<file path="src/rtl/rv32i_types.sv">
// Shared RV32I pipeline types: opcodes, branch-prediction record, resolver FSM states.
// Latency: n/a (types and constants only).
// Backpressure: n/a.
package rv32i_types;

  typedef enum logic [6:0] {
    op_lui   = 7'b0110111,
    op_auipc = 7'b0010111,
    op_jal   = 7'b1101111,
    op_jalr  = 7'b1100111,
    op_br    = 7'b1100011,
    op_load  = 7'b0000011,
    op_store = 7'b0100011,
    op_imm   = 7'b0010011,
    op_reg   = 7'b0110011,
    op_csr   = 7'b1110011
  } rv32i_opcode;

  // Prediction record produced at IF and carried down with the instruction.
  // predicted: the predictor had an entry for this PC.
  // prediction: predicted direction; brp_target: PC that fetch followed.
  typedef struct packed {
    logic        predicted;
    logic        prediction;
    logic [31:0] brp_target;
  } rv32i_brp_word;

  typedef enum logic [1:0] {
    IDLE,
    REDIRECT,
    SQUASH
  } br_resolve_state_t;

  localparam int BR_SQUASH_DEFAULT = 2;

endpackage

</file>
<file path="src/rtl/br_resolve_if.sv">
// Resolver-to-fetch/predictor bundle: redirect handshake plus training pulse.
// Latency: n/a (wiring only).
// Backpressure: redirect is valid/ready; the training pulse has no backpressure.
interface br_resolve_if;
  logic        redirect_valid;
  logic        redirect_ready;
  logic [31:0] redirect_pc;
  logic        upd_valid;
  logic [31:0] upd_pc;
  logic        upd_taken;
  logic        upd_mispredicted;

  modport master (
    output redirect_valid, redirect_pc,
    output upd_valid, upd_pc, upd_taken, upd_mispredicted,
    input  redirect_ready
  );

  modport slave (
    input  redirect_valid, redirect_pc,
    input  upd_valid, upd_pc, upd_taken, upd_mispredicted,
    output redirect_ready
  );
endinterface

</file>
<file path="src/rtl/br_resolve_check.sv">
// Combinational compare of a carried prediction against the actual outcome of a control-flow op.
// Latency: 0 cycles (pure combinational).
// Backpressure: none.
module br_check
  import rv32i_types::*;
(
  input  rv32i_opcode   opcode,
  input  logic [31:0]   pc,
  input  rv32i_brp_word brp,
  input  logic          br_en,
  input  logic [31:0]   br_target,
  output logic [31:0]   correct_pc,
  output logic          mispredict,
  output logic          resolvable,
  output logic          trainable
);

  logic [31:0] pc_seq;
  assign pc_seq = pc + 32'd4;

  // Correct next PC and mispredict per control-flow opcode; jalr is never predicted.
  always_comb begin
    correct_pc = pc_seq;
    mispredict = 1'b0;
    resolvable = 1'b0;
    trainable  = 1'b0;
    case (opcode)
      op_br: begin
        correct_pc = br_en ? br_target : pc_seq;
        mispredict = (brp.prediction != br_en) || (brp.brp_target != correct_pc);
        resolvable = 1'b1;
        trainable  = brp.predicted;
      end
      op_jal: begin
        correct_pc = br_target;
        mispredict = (brp.brp_target != br_target);
        resolvable = 1'b1;
      end
      op_jalr: begin
        correct_pc = {br_target[31:1], 1'b0};
        mispredict = 1'b1;
        resolvable = 1'b1;
      end
      default: ;
    endcase
  end

endmodule

</file>
<file path="src/rtl/br_resolve.sv">
// EX-stage branch resolution: redirect fetch on mispredict, flush younger stages, train predictor.
// Latency: redirect/flush/training outputs appear 1 cycle after resolution; flush lasts SQUASH_CYCLES after handshake.
// Backpressure: redirect held stable until redirect_ready; EX stalled and wrong-path ex_valid ignored meanwhile.
// Optional: BR_RESOLVE_STATS_EN enables the c_total/c_correct accuracy counters (tied to 0 otherwise).
module br_resolve
  import rv32i_types::*;
#(
  parameter int SQUASH_CYCLES = BR_SQUASH_DEFAULT,
  parameter int CNT_W         = 32
) (
  input  logic              clk,
  input  logic              rst,
  input  logic              ex_valid,
  input  rv32i_opcode       ex_opcode,
  input  logic [31:0]       ex_pc,
  input  rv32i_brp_word     brp_ex,
  input  logic              br_en,
  input  logic [31:0]       br_target,
  br_resolve_if.master      fe,
  output logic              flush_if_id,
  output logic              flush_id_ex,
  output logic              stall_ex,
  output logic [CNT_W-1:0]  c_total,
  output logic [CNT_W-1:0]  c_correct
);

  localparam logic [3:0] SQ_LOAD = 4'(SQUASH_CYCLES - 1);

  br_resolve_state_t state, state_nxt;
  logic [3:0]  sq_cnt, sq_cnt_nxt;
  logic [31:0] correct_pc;
  logic        mispredict, resolvable, trainable;
  logic        fire, train_evt;
  logic [31:0] redirect_pc_q;
  logic        upd_valid_q, upd_taken_q, upd_mis_q;
  logic [31:0] upd_pc_q;

  br_check u_check (
    .opcode     (ex_opcode),
    .pc         (ex_pc),
    .brp        (brp_ex),
    .br_en      (br_en),
    .br_target  (br_target),
    .correct_pc (correct_pc),
    .mispredict (mispredict),
    .resolvable (resolvable),
    .trainable  (trainable)
  );

  // Only IDLE resolves; anything in EX during REDIRECT/SQUASH is wrong-path.
  assign fire      = ex_valid && resolvable && (state == IDLE);
  assign train_evt = fire && trainable;

  // State and squash counter registers.
  always_ff @(posedge clk) begin
    if (rst) begin
      state  <= IDLE;
      sq_cnt <= 4'd0;
    end else begin
      state  <= state_nxt;
      sq_cnt <= sq_cnt_nxt;
    end
  end

  // Next-state: redirect on mispredict, hold until accepted, then count out the squash window.
  always_comb begin
    state_nxt  = state;
    sq_cnt_nxt = sq_cnt;
    case (state)
      IDLE: begin
        if (fire && mispredict) state_nxt = REDIRECT;
      end
      REDIRECT: begin
        if (fe.redirect_ready) begin
          state_nxt  = SQUASH;
          sq_cnt_nxt = SQ_LOAD;
        end
      end
      SQUASH: begin
        if (sq_cnt == 4'd0) state_nxt = IDLE;
        else                sq_cnt_nxt = sq_cnt - 4'd1;
      end
      default: state_nxt = IDLE;
    endcase
  end

  // Capture the corrected PC at resolution so it stays stable while fetch stalls.
  always_ff @(posedge clk) begin
    if (rst)                     redirect_pc_q <= 32'd0;
    else if (fire && mispredict) redirect_pc_q <= correct_pc;
  end

  // One-cycle training pulse for predicted conditional branches.
  always_ff @(posedge clk) begin
    if (rst) begin
      upd_valid_q <= 1'b0;
      upd_pc_q    <= 32'd0;
      upd_taken_q <= 1'b0;
      upd_mis_q   <= 1'b0;
    end else begin
      upd_valid_q <= train_evt;
      if (train_evt) begin
        upd_pc_q    <= ex_pc;
        upd_taken_q <= br_en;
        upd_mis_q   <= mispredict;
      end
    end
  end

  assign fe.redirect_valid   = (state == REDIRECT);
  assign fe.redirect_pc      = redirect_pc_q;
  assign fe.upd_valid        = upd_valid_q;
  assign fe.upd_pc           = upd_pc_q;
  assign fe.upd_taken        = upd_taken_q;
  assign fe.upd_mispredicted = upd_mis_q;
  assign flush_if_id         = (state != IDLE);
  assign flush_id_ex         = (state != IDLE);
  assign stall_ex            = (state != IDLE);

`ifdef BR_RESOLVE_STATS_EN
  logic [CNT_W-1:0] tot_q, cor_q;

  // Saturating accuracy counters over the same events that train the predictor.
  always_ff @(posedge clk) begin
    if (rst) begin
      tot_q <= '0;
      cor_q <= '0;
    end else if (train_evt) begin
      if (tot_q != '1)                tot_q <= tot_q + 1'b1;
      if (!mispredict && cor_q != '1) cor_q <= cor_q + 1'b1;
    end
  end

  assign c_total   = tot_q;
  assign c_correct = cor_q;
`else
  assign c_total   = '0;
  assign c_correct = '0;
`endif

endmodule

</file>
<file path="src/flat_wrapper.sv">
// flat-port wrapper written by rule: the top's interface ports become plain ports
module br_resolve_flat import rv32i_types::*;
#(
  parameter int SQUASH_CYCLES = BR_SQUASH_DEFAULT,
  parameter int CNT_W         = 32
)
  (clk, rst, ex_valid, ex_opcode, ex_pc, brp_ex, br_en, br_target, flush_if_id, flush_id_ex, stall_ex, c_total, c_correct, fe_redirect_valid, fe_redirect_pc, fe_upd_valid, fe_upd_pc, fe_upd_taken, fe_upd_mispredicted, fe_redirect_ready);
  br_resolve_if fe_i ();
  input  logic clk;
  input  logic rst;
  input  logic ex_valid;
  input  rv32i_opcode ex_opcode;
  input  logic [31:0] ex_pc;
  input  rv32i_brp_word brp_ex;
  input  logic br_en;
  input  logic [31:0] br_target;
  output logic flush_if_id;
  output logic flush_id_ex;
  output logic stall_ex;
  output logic [CNT_W-1:0] c_total;
  output logic [CNT_W-1:0] c_correct;
  output wire logic [$bits(fe_i.redirect_valid)-1:0] fe_redirect_valid;
  output wire logic [$bits(fe_i.redirect_pc)-1:0] fe_redirect_pc;
  output wire logic [$bits(fe_i.upd_valid)-1:0] fe_upd_valid;
  output wire logic [$bits(fe_i.upd_pc)-1:0] fe_upd_pc;
  output wire logic [$bits(fe_i.upd_taken)-1:0] fe_upd_taken;
  output wire logic [$bits(fe_i.upd_mispredicted)-1:0] fe_upd_mispredicted;
  input wire logic [$bits(fe_i.redirect_ready)-1:0] fe_redirect_ready;
  assign fe_redirect_valid = fe_i.redirect_valid;
  assign fe_redirect_pc = fe_i.redirect_pc;
  assign fe_upd_valid = fe_i.upd_valid;
  assign fe_upd_pc = fe_i.upd_pc;
  assign fe_upd_taken = fe_i.upd_taken;
  assign fe_upd_mispredicted = fe_i.upd_mispredicted;
  assign fe_i.redirect_ready = fe_redirect_ready;
  br_resolve #(.SQUASH_CYCLES(SQUASH_CYCLES), .CNT_W(CNT_W)) u_core (.clk(clk), .rst(rst), .ex_valid(ex_valid), .ex_opcode(ex_opcode), .ex_pc(ex_pc), .brp_ex(brp_ex), .br_en(br_en), .br_target(br_target), .fe(fe_i), .flush_if_id(flush_if_id), .flush_id_ex(flush_id_ex), .stall_ex(stall_ex), .c_total(c_total), .c_correct(c_correct));
endmodule
</file>
<file path="config.mk">
export PLATFORM = ihp-sg13g2
export DESIGN_NAME = br_resolve_flat
export DESIGN_NICKNAME = d
export VERILOG_FILES = /design/src/rtl/rv32i_types.sv /design/src/rtl/br_resolve_if.sv /design/src/rtl/br_resolve_check.sv /design/src/rtl/br_resolve.sv /design/src/flat_wrapper.sv
export SDC_FILE = /design/constraint.sdc
export NUM_CORES = 1
export LEC_CHECK = 0
export ABC_AREA = 1
export ABC_CLOCK_PERIOD_IN_PS = 5200
export BUFFER_PORTS_ARGS = -buffer_cell sg13g2_buf_2
export CAP_MARGIN = 5
export CORE_MARGIN = 25
export CORE_UTILIZATION = 55
export DETAILED_ROUTE_END_ITERATION = 7
export GPL_TIMING_DRIVEN = 0
export PLACE_DENSITY = 0.86
export SKIP_CTS_REPAIR_TIMING = 1
export SLEW_MARGIN = 20
export SYNTH_ARGS = -nofsm -noshare
export SYNTH_HDL_FRONTEND = slang
export SYNTH_SLANG_ARGS = --single-unit
</file>
<file path="constraint.sdc">
create_clock -name clk -period 5.2 [get_ports clk]
set_input_delay 0.78 -clock clk [delete_from_list [all_inputs] [get_ports clk]]
set_output_delay 0.78 -clock clk [all_outputs]
set_load 0.01 [all_outputs]
</file>
==> results of run 1 <==
cell families (layout without fill, tap and decap cells):
| group | count (synthesis) | after routing | synth area share |
|---|---|---|---|
| buffers and inverters | 209 | 451 | 0.1283 |
| XOR/XNOR | 29 | 29 | 0.03801 |
| other | 2 | 137 | 0.001311 |
| AND/OR/NAND/NOR | 467 | 467 | 0.3781 |
| flip-flops | 73 | 73 | 0.3229 |
| AO/OA/AOI/OAI | 138 | 138 | 0.1313 |
cells in the final DEF, fill, tap and decap left out:
cell type,n
tiehi,73
nand3_1,97
buf_2,181
a21o_1,1
o21ai_1,42
dfrbpq_1,73
xnor2_1,17
nand2_1,198
a21oi_1,47
tielo,64
buf_4,1
nor2_2,2
nand3b_1,3
nand2_2,5
a221oi_1,31
nor4_1,3
inv_1,104
nand4_1,13
nand2b_2,29
buf_16,16
and2_1,2
buf_8,5
nand2b_1,9
and3_1,12
nor2_1,43
nor3_1,11
buf_1,143
nor2b_1,7
nor2b_2,29
xor2_1,12
a22oi_1,17
inv_2,1
nor3_2,4
power by group:
part,switching [W],internal (W)
Combinational,0.000118,0.0000705
Clock,0.000205,0.000464
Sequential,0.000000219,0.000761
registers in the layout (all words and copies together), names as in the netlist:
signal	flops
u_core.fe.redirect_pc	32
u_core.fe.upd_pc	32
u_core.sq_cnt	4
u_core.state	2
u_core.fe.upd_mispredicted	1
u_core.fe.upd_taken	1
u_core.fe.upd_valid	1
metal layers:
metal,vias to the layer above,track usage,share of wire
Metal1,3627,-,-
Metal2,3044,0.3087,0.49
Metal3,358,0.1960,0.44
Metal4,6,0.005855,0.068
Metal5,-,0,0.0015
worst reg2reg max path, delay by kind of cell (launching register included):
| kind | cells | stage delay (ns) |
|---|---|---|
| buffers and inverters | 6 | 0.98 |
| AND/OR/NAND/NOR | 3 | 0.41 |
| flip-flops | 1 | 0.18 |
| AO/OA/AOI/OAI | 1 | 0.12 |
metrics by stage:
| stage | utilization | area [um^2] | hold WS, ns |
|---|---|---|---|
| 2_1_floorplan | - | 12050 | 0.2557 |
| 3_3_place_gp | 0.6921 | 13660 | 0.2693 |
| 3_5_place_dp | 0.7072 | 13960 | 0.2723 |
| 4_1_cts | 0.7471 | 14750 | 0.3041 |
| 5_1_grt | 0.7471 | 14750 | 0.3063 |
| 6_report | 0.7471 | 14750 | 0.3055 |
worst max path at each step:
stage / to / depth (start not counted) / startpoint
final: u_core.fe.redirect_pc[1] / 26 / ex_pc[2]
after global routing: u_core.fe.redirect_pc[1] / 26 / ex_pc[2]
after CTS: u_core.fe.redirect_pc[1] / 26 / ex_pc[2]
after detailed placement: u_core.fe.redirect_pc[1] / 26 / ex_pc[2]
after global placement: u_core.fe.redirect_pc[14] / 25 / ex_pc[2]
after floorplan: u_core.fe.redirect_pc[11] / 24 / ex_pc[4]
area by class of cell:
type,instances,area (um^2),share of cell area
buffer,111,885.4,0.06005
clock buffer,17,749.3,0.05082
clock inverter,7,38.10,0.002584
inverter,98,535.2,0.03630
multi-input combinational,634,6064,0.4112
sequential,73,3576,0.2425
tie,137,994.3,0.06743
timing repair buffer,218,1903,0.1291
==> results_dict.tcl, run 1 <==
set metrics [dict create \
    die_w_um 191.9 \
    ant_nets 0 \
    clock_sinks 73 \
    hold_path_class "reg2reg" \
    initial_core_util 0.5611 \
    taps 0 \
    vias 7035 \
    place_inst 1271 \
    synthTopCellsByCount "nand2_1 (198), buf_1 (102), inv_1 (97), nand3_1 (97), dfrbpq_1 (73)" \
    avgSynthCellArea_um2 12.06 \
    dpl_worst_slack_ns 1.009 \
    path_buf_inv 4 \
    clock_latency_ns 0.29 \
    critical_path_class "in2reg" \
    slew_headroom 0.8865 \
    yosys_warnings 1 \
    cts_tree "built" \
    end_kind "flop" \
    clock_path_buffers 2 \
    ys_types 32 \
    crit_family "simple AND/OR/NAND/NOR gates" \
    wl_metal2_mm 16.94 \
    cts_buffers 17 \
    routed_via_density 5.432 \
    worst_setup_path_start_kind "primary input" \
    status "finished with violations" \
    critPathMaxFanout 8 \
    timing.final.crit_share 0.7627 \
    dp_hpwl_mm 29.48 \
    grt_max_degree 17 \
    gp_congestion 0.5783 \
    yosys.area.top_type "dfrbpq_1" \
    min_period_ns 3.966 \
    cts_root_buf "buf_8" \
    tns_ns 0 \
    hold_viol 0 \
    drtIter0Drc 538 \
    first_global_vias 6898 \
    core-area_um2 19740 \
    skew_ns 0.001711 \
    hold_start "u_core.sq_cnt[3]" \
    setup_violations 0 \
    worst-endpoint-required_ns 5.38 \
    synth-seq-cells 73 \
    die_h_um 191.9 \
    max-vdd-ir-drop_uv 8379 \
    static-leakage-power_nw 399.3 \
    reg2reg_depth 10 \
    nNetsFinal 1400 \
    area_growth_pct 33.14 \
    worst_pin_slew_ns 0.2847 \
    grt_setup_unrepaired "no" \
    rows 37 \
    synth_ff_type "dfrbpq_1" \
    seq_area_frac_synth 0.3229 \
    portBuffers 177 \
    wl_metal4_mm 2.334 \
    synth_area_leaders "dfrbpq_1 (32%), nand2_1 (13%), nand3_1 (7.9%)" \
    slowest_stage "nand4_1" \
    drt_pass1_iterations 4 \
    r2r_setup_slack_ns 3.37 \
    hold_end "u_core.sq_cnt[3]" \
    powerDensity_nw_per_um2 109.8 \
    netlist_area_um2 11080 \
    antennaDiodeCount 0 \
    grt-ovfl-total 0 \
    wl_per_cell_um 26.64 \
    io_pins 245 \
    cts.clk_slew.worst_paths_ns 0.03 \
    cap_viol_max_count 0 \
    cts_max_level 4 \
    fin_cells 1295 \
    rr_startpoint "u_core.state[1]" \
    failed_checks "fanout limit" \
    synth_top_cell_area_share 0.3229 \
    drv_fanout 1 \
    worstPathArrival_ns 4.15 \
    drc 0 \
    grt_antenna_before_repair 0 \
    grt_usage 0.1244 \
    drv_slew 0 \
    syn_inst 918 \
    die_area_um2 36830 \
    grt_first_pass_wirelength_mm 50.31 \
    routed_wl_mm 34.50 \
    max_freq_ghz 0.2522 \
    whs_path_depth 2 \
    yosysMostFrequentCell "nand2_1" \
    critical_path.max_stage_delay_ns 0.26 \
    final_layout_size_suffix_gt1_frac 0.2108 \
    metal3_length_mm 15.17 \
    fillCellCount 981 \
    rr_endpoint "u_core.fe.upd_pc[27]" \
    power_w 0.001619 \
    fin_ws_ns 1.234 \
]
No activity file was read; power rests on OpenSTA's default activity.
==> run 2: changes to the inputs <==
--- a/config.mk
+++ b/config.mk
@@ -5,15 +5,15 @@
 export SDC_FILE = /design/constraint.sdc
 export NUM_CORES = 1
 export LEC_CHECK = 0
-export ABC_AREA = 1
-export ABC_CLOCK_PERIOD_IN_PS = 5200
+export ABC_AREA = 0
+export ABC_CLOCK_PERIOD_IN_PS = 3950
 export BUFFER_PORTS_ARGS = -buffer_cell sg13g2_buf_2
 export CAP_MARGIN = 5
 export CORE_MARGIN = 25
-export CORE_UTILIZATION = 55
+export CORE_UTILIZATION = 53
 export DETAILED_ROUTE_END_ITERATION = 7
 export GPL_TIMING_DRIVEN = 0
-export PLACE_DENSITY = 0.86
+export PLACE_DENSITY = 0.83
 export SKIP_CTS_REPAIR_TIMING = 1
 export SLEW_MARGIN = 20
 export SYNTH_ARGS = -nofsm -noshare
==> constraint.sdc (replaced) <==
create_clock -name clk -period 3.95 [get_ports clk]
set_input_delay 0.5925 -clock clk [delete_from_list [all_inputs] [get_ports clk]]
set_output_delay 0.5925 -clock clk [all_outputs]
set_load 0.01 [all_outputs]
==> results_dict.tcl, run 2 <==
set metrics [dict create \
    status "finished with violations" \
    failed_checks "fanout limit" \
    max-vdd-ir-drop_uv 4518 \
    die_w_um 196.9 \
    hold_path_class "reg2reg" \
    nNetsFinal 1300 \
    worstPathArrival_ns 3.45 \
    first_global_vias 6690 \
    drt_pass1_iterations 4 \
    core-area_um2 21030 \
    worst_setup_path_start_kind "primary input" \
    power_frac_comb 0.130 \
    drv_fanout 1 \
    yosys_warnings 1 \
    clock_latency_ns 0.31 \
    cts_buffers 17 \
    static-leakage-power_nw 467.0 \
    drc 0 \
    io_pins 245 \
    skew_ns 0.01711 \
    cts_root_buf "buf_8" \
    yosysMostFrequentCell "buf_1" \
    synth_area_leaders "dfrbpq_1 (31%), xnor2_1 (7.9%), buf_1 (6.2%)" \
    rows 38 \
    ant_nets 0 \
    rr_endpoint "u_core.fe.upd_pc[22]" \
    synth-seq-cells 73 \
    cts_tree "built" \
    die_h_um 196.9 \
    cts.clk_slew.worst_paths_ns 0.03 \
    synth_top_cell_area_share 0.3129 \
    grt_max_degree 17 \
    min_period_ns 3.263 \
    hold_viol 0 \
    drtIter0Drc 534 \
    die_area_um2 38750 \
    slew_headroom 0.8521 \
    register_area_um2 3576 \
    routed_wl_mm 34.72 \
    end_kind "flop" \
    routed_via_density 5.656 \
    clock_sinks 73 \
    ys_types 39 \
    taps 0 \
    postLayoutCoreUtil 0.7095 \
    seq_area_frac_synth 0.3129 \
    final_layout_size_suffix_gt1_frac 0.1841 \
    power_switching_w 0.0004239 \
    grt_setup_unrepaired "no" \
    power.share.clock 0.404 \
    yosys.area.top_type "dfrbpq_1" \
    p_int_w 0.001731 \
    crit_end "u_core.fe.redirect_pc[5]" \
    portBuffers 157 \
    syn_inst 838 \
    place_inst 1171 \
    multi_input_area_um2 6256 \
    setup_violations 0 \
    worst_pin_slew_ns 0.3708 \
    timing.final.crit_share 0.8262 \
    r2r_setup_slack_ns 2.34 \
    avgSynthCellArea_um2 13.64 \
    powerDensity_nw_per_um2 144.4 \
    grt_usage 0.1179 \
    reg2reg_depth 8 \
    netlist_area_um2 11430 \
    metal3_length_mm 15.71 \
    grt-ovfl-total 0 \
    initial_core_util 0.5436 \
    rr_startpoint "u_core.state[1]" \
    seq_power_share 0.466 \
    startpoint "ex_pc[4]" \
    grt_first_pass_wirelength_mm 50.26 \
    wl_per_cell_um 29.06 \
    layout_common_cells "buf_2 (166), buf_1 (139), nand2_1 (95)" \
    clock_path_buffers 2 \
    tns_ns 0 \
    area_growth_pct 30.52 \
    max_freq_ghz 0.3064 \
    wl_metal4_mm 2.204 \
    fillCellCount 1076 \
    critPathMaxFanout 8 \
    drv_slew 0 \
    fin_cells 1195 \
    cts_max_level 4 \
    cap_viol_max_count 0 \
    critical_path_class "in2reg" \
    worst-endpoint-required_ns 4.14 \
    vias 6759 \
    swShare 0.1967 \
    layout_commonest_cell "buf_2" \
    dp_hpwl_mm 29.70 \
    gp_congestion 0.5738 \
    synth_ff_type "dfrbpq_1" \
    antennaDiodeCount 0 \
    top_layer "Metal5" \
    wl_metal2_mm 16.80 \
    synthTopCellsByCount "buf_1 (98), nand2_1 (95), nor2_1 (81)" \
    grt_antenna_before_repair 0 \
]
run 2: cell types whose count changed after synthesis, sizes merged, moves of 29 or more:
cell,before,now
a21oi,47,76
nand2,203,96
mux2,0,37
nand3,97,23
xnor2,17,62
nor2,45,81
nand2b,38,9
inv,98,26
run 2: layout make-up:
| cell class | count | area share |
|---|---|---|
| timing repair buffer | 198 | 0.1154 |
| inverter | 26 | 0.009486 |
| clock buffer | 17 | 0.05023 |
| buffer | 137 | 0.09668 |
| multi-input combinational | 600 | 0.4193 |
| clock inverter | 7 | 0.002554 |
| tie | 137 | 0.06664 |
| sequential | 73 | 0.2397 |
run 2: logic make-up (layout without fill, tap and decap cells):
| kind of cell | count (synthesis) | after routing | share of synthesized area |
|---|---|---|---|
| simple gates | 353 | 353 | 0.2733 |
| mux | 37 | 37 | 0.05921 |
| compound gates | 123 | 123 | 0.1043 |
| buf+inv | 163 | 385 | 0.1386 |
| other cells | 2 | 137 | 0.001270 |
| flops | 73 | 73 | 0.3129 |
| xor+xnor | 87 | 87 | 0.1105 |
run 2: worst min-delay path by stage:
| stage | startpoint | endpoint | slack (ns) | cells past startpoint |
|---|---|---|---|---|
| 6_report | u_core.fe.upd_pc[29] | u_core.fe.upd_pc[29] | 0.29 | 2 |
| 5_1_grt | u_core.fe.upd_pc[2] | u_core.fe.upd_pc[2] | 0.31 | 2 |
| 3_5_place_dp | u_core.fe.upd_pc[7] | u_core.fe.upd_pc[7] | 0.29 | 2 |
| 4_1_cts | u_core.fe.upd_pc[7] | u_core.fe.upd_pc[7] | 0.30 | 2 |
| 2_1_floorplan | u_core.sq_cnt[3] | u_core.sq_cnt[3] | 0.27 | 2 |
| 3_3_place_gp | u_core.fe.upd_mispredicted | u_core.fe.upd_mispredicted | 0.28 | 2 |
run 2: worst max-delay path, cell delays in order:
cell	delay, ns
buf_2	0.10
and4_1	0.19
buf_8	0.08
buf_1	0.17
nand4_1	0.17
buf_4	0.13
nor4_2	0.34
mux2_1	0.28
nor4_1	0.18
a22oi_1	0.13
or3_1	0.21
o21ai_1	0.19
buf_8	0.16
buf_16	0.08
buf_1	0.22
mux2_1	0.22
run 2: power by group through the flow:
stage               Clock [W]  Combinational, W  Sequential, W
global route         0.000917          0.000302        0.00100
CTS                  0.000882          0.000267        0.00100
global placement            0          0.000254        0.00101
detailed placement          0          0.000264        0.00101
floorplan                   0          0.000167        0.00101
finish               0.000871          0.000279        0.00100
run 2: per-stage QoR:
step / worst slack (ns) / cell area, um^2 / hold slack, ns / total power (W)
after floorplan: 1.408 / 12410 / 0.2723 / 0.001181
after global placement: 0.9433 / 13830 / 0.2844 / 0.001267
after detailed placement: 0.4685 / 14130 / 0.2895 / 0.001278
after CTS: 0.7620 / 14920 / 0.2972 / 0.002153
after global routing: 0.5663 / 14920 / 0.3057 / 0.002223
final: 0.6866 / 14920 / 0.2937 / 0.002155
run 2: metal layers:
layer   vias up  track usage
Metal5        -            0
Metal4        4     0.005808
Metal3      346       0.1909
Metal2     3027       0.2854
Metal1     3382            -
==> run 3: changes to the inputs <==
--- a/config.mk
+++ b/config.mk
@@ -6,14 +6,14 @@
 export NUM_CORES = 1
 export LEC_CHECK = 0
 export ABC_AREA = 0
-export ABC_CLOCK_PERIOD_IN_PS = 3950
+export ABC_CLOCK_PERIOD_IN_PS = 2600
 export BUFFER_PORTS_ARGS = -buffer_cell sg13g2_buf_2
 export CAP_MARGIN = 5
 export CORE_MARGIN = 25
-export CORE_UTILIZATION = 53
+export CORE_UTILIZATION = 48
 export DETAILED_ROUTE_END_ITERATION = 7
 export GPL_TIMING_DRIVEN = 0
-export PLACE_DENSITY = 0.83
+export PLACE_DENSITY = 0.79
 export SKIP_CTS_REPAIR_TIMING = 1
 export SLEW_MARGIN = 20
 export SYNTH_ARGS = -nofsm -noshare
==> constraint.sdc (replaced) <==
create_clock -name clk -period 2.6 [get_ports clk]
set_input_delay 0.39 -clock clk [delete_from_list [all_inputs] [get_ports clk]]
set_output_delay 0.39 -clock clk [all_outputs]
set_load 0.01 [all_outputs]
==> results_dict.tcl, run 3 (synthesis gave the netlist of run 2 again) <==
set metrics [dict create \
    wl_per_cell_um 29.48 \
    power_switching_w 0.0006646 \
    worstPathArrival_ns 2.68 \
    status "finished with violations" \
    drc 0 \
    drv_slew 0 \
    die_area_um2 41740 \
    nNetsFinal 1315 \
    slew_headroom 0.8906 \
    power_w 0.003297 \
    cap_viol_max_count 0 \
    p_int_w 0.002632 \
    grt-ovfl-total 0 \
    cts_root_buf "buf_8" \
    place_inst 1171 \
    grt_antenna_before_repair 0 \
    dp_hpwl_mm 30.79 \
    rows 40 \
    die_h_um 204.3 \
    skew_ns 0.004650 \
    core-area_um2 23220 \
    layout_commonest_cell "buf_2" \
    routed_wl_mm 35.67 \
    area_growth_pct 32.33 \
    cts_max_level 4 \
    drtIter0Drc 450 \
    critPathMaxFanout 8 \
    swShare 0.2016 \
    worst_setup_path_start_kind "primary input" \
    worst_pin_slew_ns 0.2744 \
    fin_cells 1210 \
    min_period_ns 2.499 \
    io_pins 245 \
    critical_path_class "in2reg" \
    cts.clk_slew.worst_paths_ns 0.03 \
    drv_fanout 1 \
    seq_power_share 0.463 \
    timing.final.crit_share 0.9611 \
    clock_sinks 73 \
    whs_path_depth 3 \
    grt_setup_unrepaired "no" \
    setup_violations 0 \
    powerDensity_nw_per_um2 218.0 \
    hold_ws_ns 0.2781 \
    initial_core_util 0.4922 \
    power_frac_comb 0.130 \
    max-vdd-ir-drop_uv 7825 \
    gp_congestion 0.6161 \
    final_layout_size_suffix_gt1_frac 0.1934 \
    grt_first_pass_wirelength_mm 51.06 \
    clock_path_buffers 2 \
    clock_latency_ns 0.30 \
    drt_pass1_iterations 7 \
    power.share.clock 0.407 \
    end_kind "flop" \
    grt_max_degree 17 \
    hold_path_class "in2reg" \
    routed_via_density 5.536 \
    grt_usage 0.1117 \
    die_w_um 204.3 \
    portBuffers 157 \
    layout_common_cells "buf_2 (172), buf_1 (144), nand2_1 (94)" \
    worst-endpoint-required_ns 2.78 \
    cts_tree "built" \
    antennaDiodeCount 0 \
    static-leakage-power_nw 583.6 \
    vias 6698 \
    reg2reg_depth 8 \
    max_freq_ghz 0.4002 \
    ant_nets 0 \
    failed_checks "fanout limit" \
    hold_viol 0 \
    cts_buffers 17 \
    fillCellCount 1282 \
    taps 0 \
    first_global_vias 6768 \
]
## run 3: routing by layer
metal   GRT usage  part of all wire  wire, um  vias up
Metal3     0.1812              0.45     15910      258
Metal5          0            0.0027        96        -
Metal1          -                 -         -     3397
Metal4   0.005262             0.050      1792        9
Metal2     0.2704              0.50     17870     3034
## run 3: worst max-delay path, stage by stage
cell and delay [ns]:
buf_2 0.07, buf_1 0.17, and3_1 0.21, nand2_2 0.15, nor4_2 0.28, mux2_1 0.25
nor4_1 0.16, a22oi_1 0.12, or3_1 0.20, o21ai_1 0.19, buf_8 0.15, buf_16 0.08
buf_8 0.08, mux2_1 0.16
## run 3: path summary, 6_finish.rpt
| check | slack [ns] | start | endpoint |
|---|---|---|---|
| worst max-delay path | 0.10 | ex_pc[9] | u_core.fe.redirect_pc[12] |
| worst min-delay path | 0.28 | ex_pc[2] | u_core.fe.upd_pc[2] |
| worst max register to register | 1.00 | u_core.state[1] | u_core.fe.upd_pc[26] |
| worst min register to register | 0.29 | u_core.fe.upd_pc[2] | u_core.fe.upd_pc[2] |
## run 3: power by group through the flow
| stage | Sequential, W | Combinational [W] | Clock, W |
|---|---|---|---|
| 3_3_place_gp | 0.00154 | 0.000385 | 0 |
| 6_report | 0.00153 | 0.000430 | 0.00134 |
| 3_5_place_dp | 0.00154 | 0.000401 | 0 |
| 2_1_floorplan | 0.00154 | 0.000253 | 0 |
| 4_1_cts | 0.00153 | 0.000403 | 0.00136 |
| 5_1_grt | 0.00153 | 0.000467 | 0.00141 |
## run 3: area by class of cell
type / count / area [um^2] / area share
Clock buffer: 17 / 749.3 / 0.04954
Timing Repair Buffer: 213 / 1898 / 0.1255
Sequential cell: 73 / 3576 / 0.2364
Clock inverter: 7 / 38.10 / 0.002519
Tie cell: 137 / 994.3 / 0.06573
Multi-Input combinational cell: 600 / 6287 / 0.4156
Buffer: 137 / 1442 / 0.09536
Inverter: 26 / 141.5 / 0.009356
## run 3: per-stage QoR
| stage | cell area (um^2) | setup TNS, ns | utilization | setup WS [ns] |
|---|---|---|---|---|
| floorplan | 12410 | 0 | - | 0.2606 |
| global placement | 13830 | -4.584 | 0.5957 | -0.1601 |
| detailed placement | 14130 | -17.50 | 0.6085 | -0.6226 |
| CTS | 14920 | -6.866 | 0.6424 | -0.3130 |
| global route | 15130 | 0 | 0.6513 | 0.01202 |
| finish | 15130 | 0 | 0.6513 | 0.1012 |
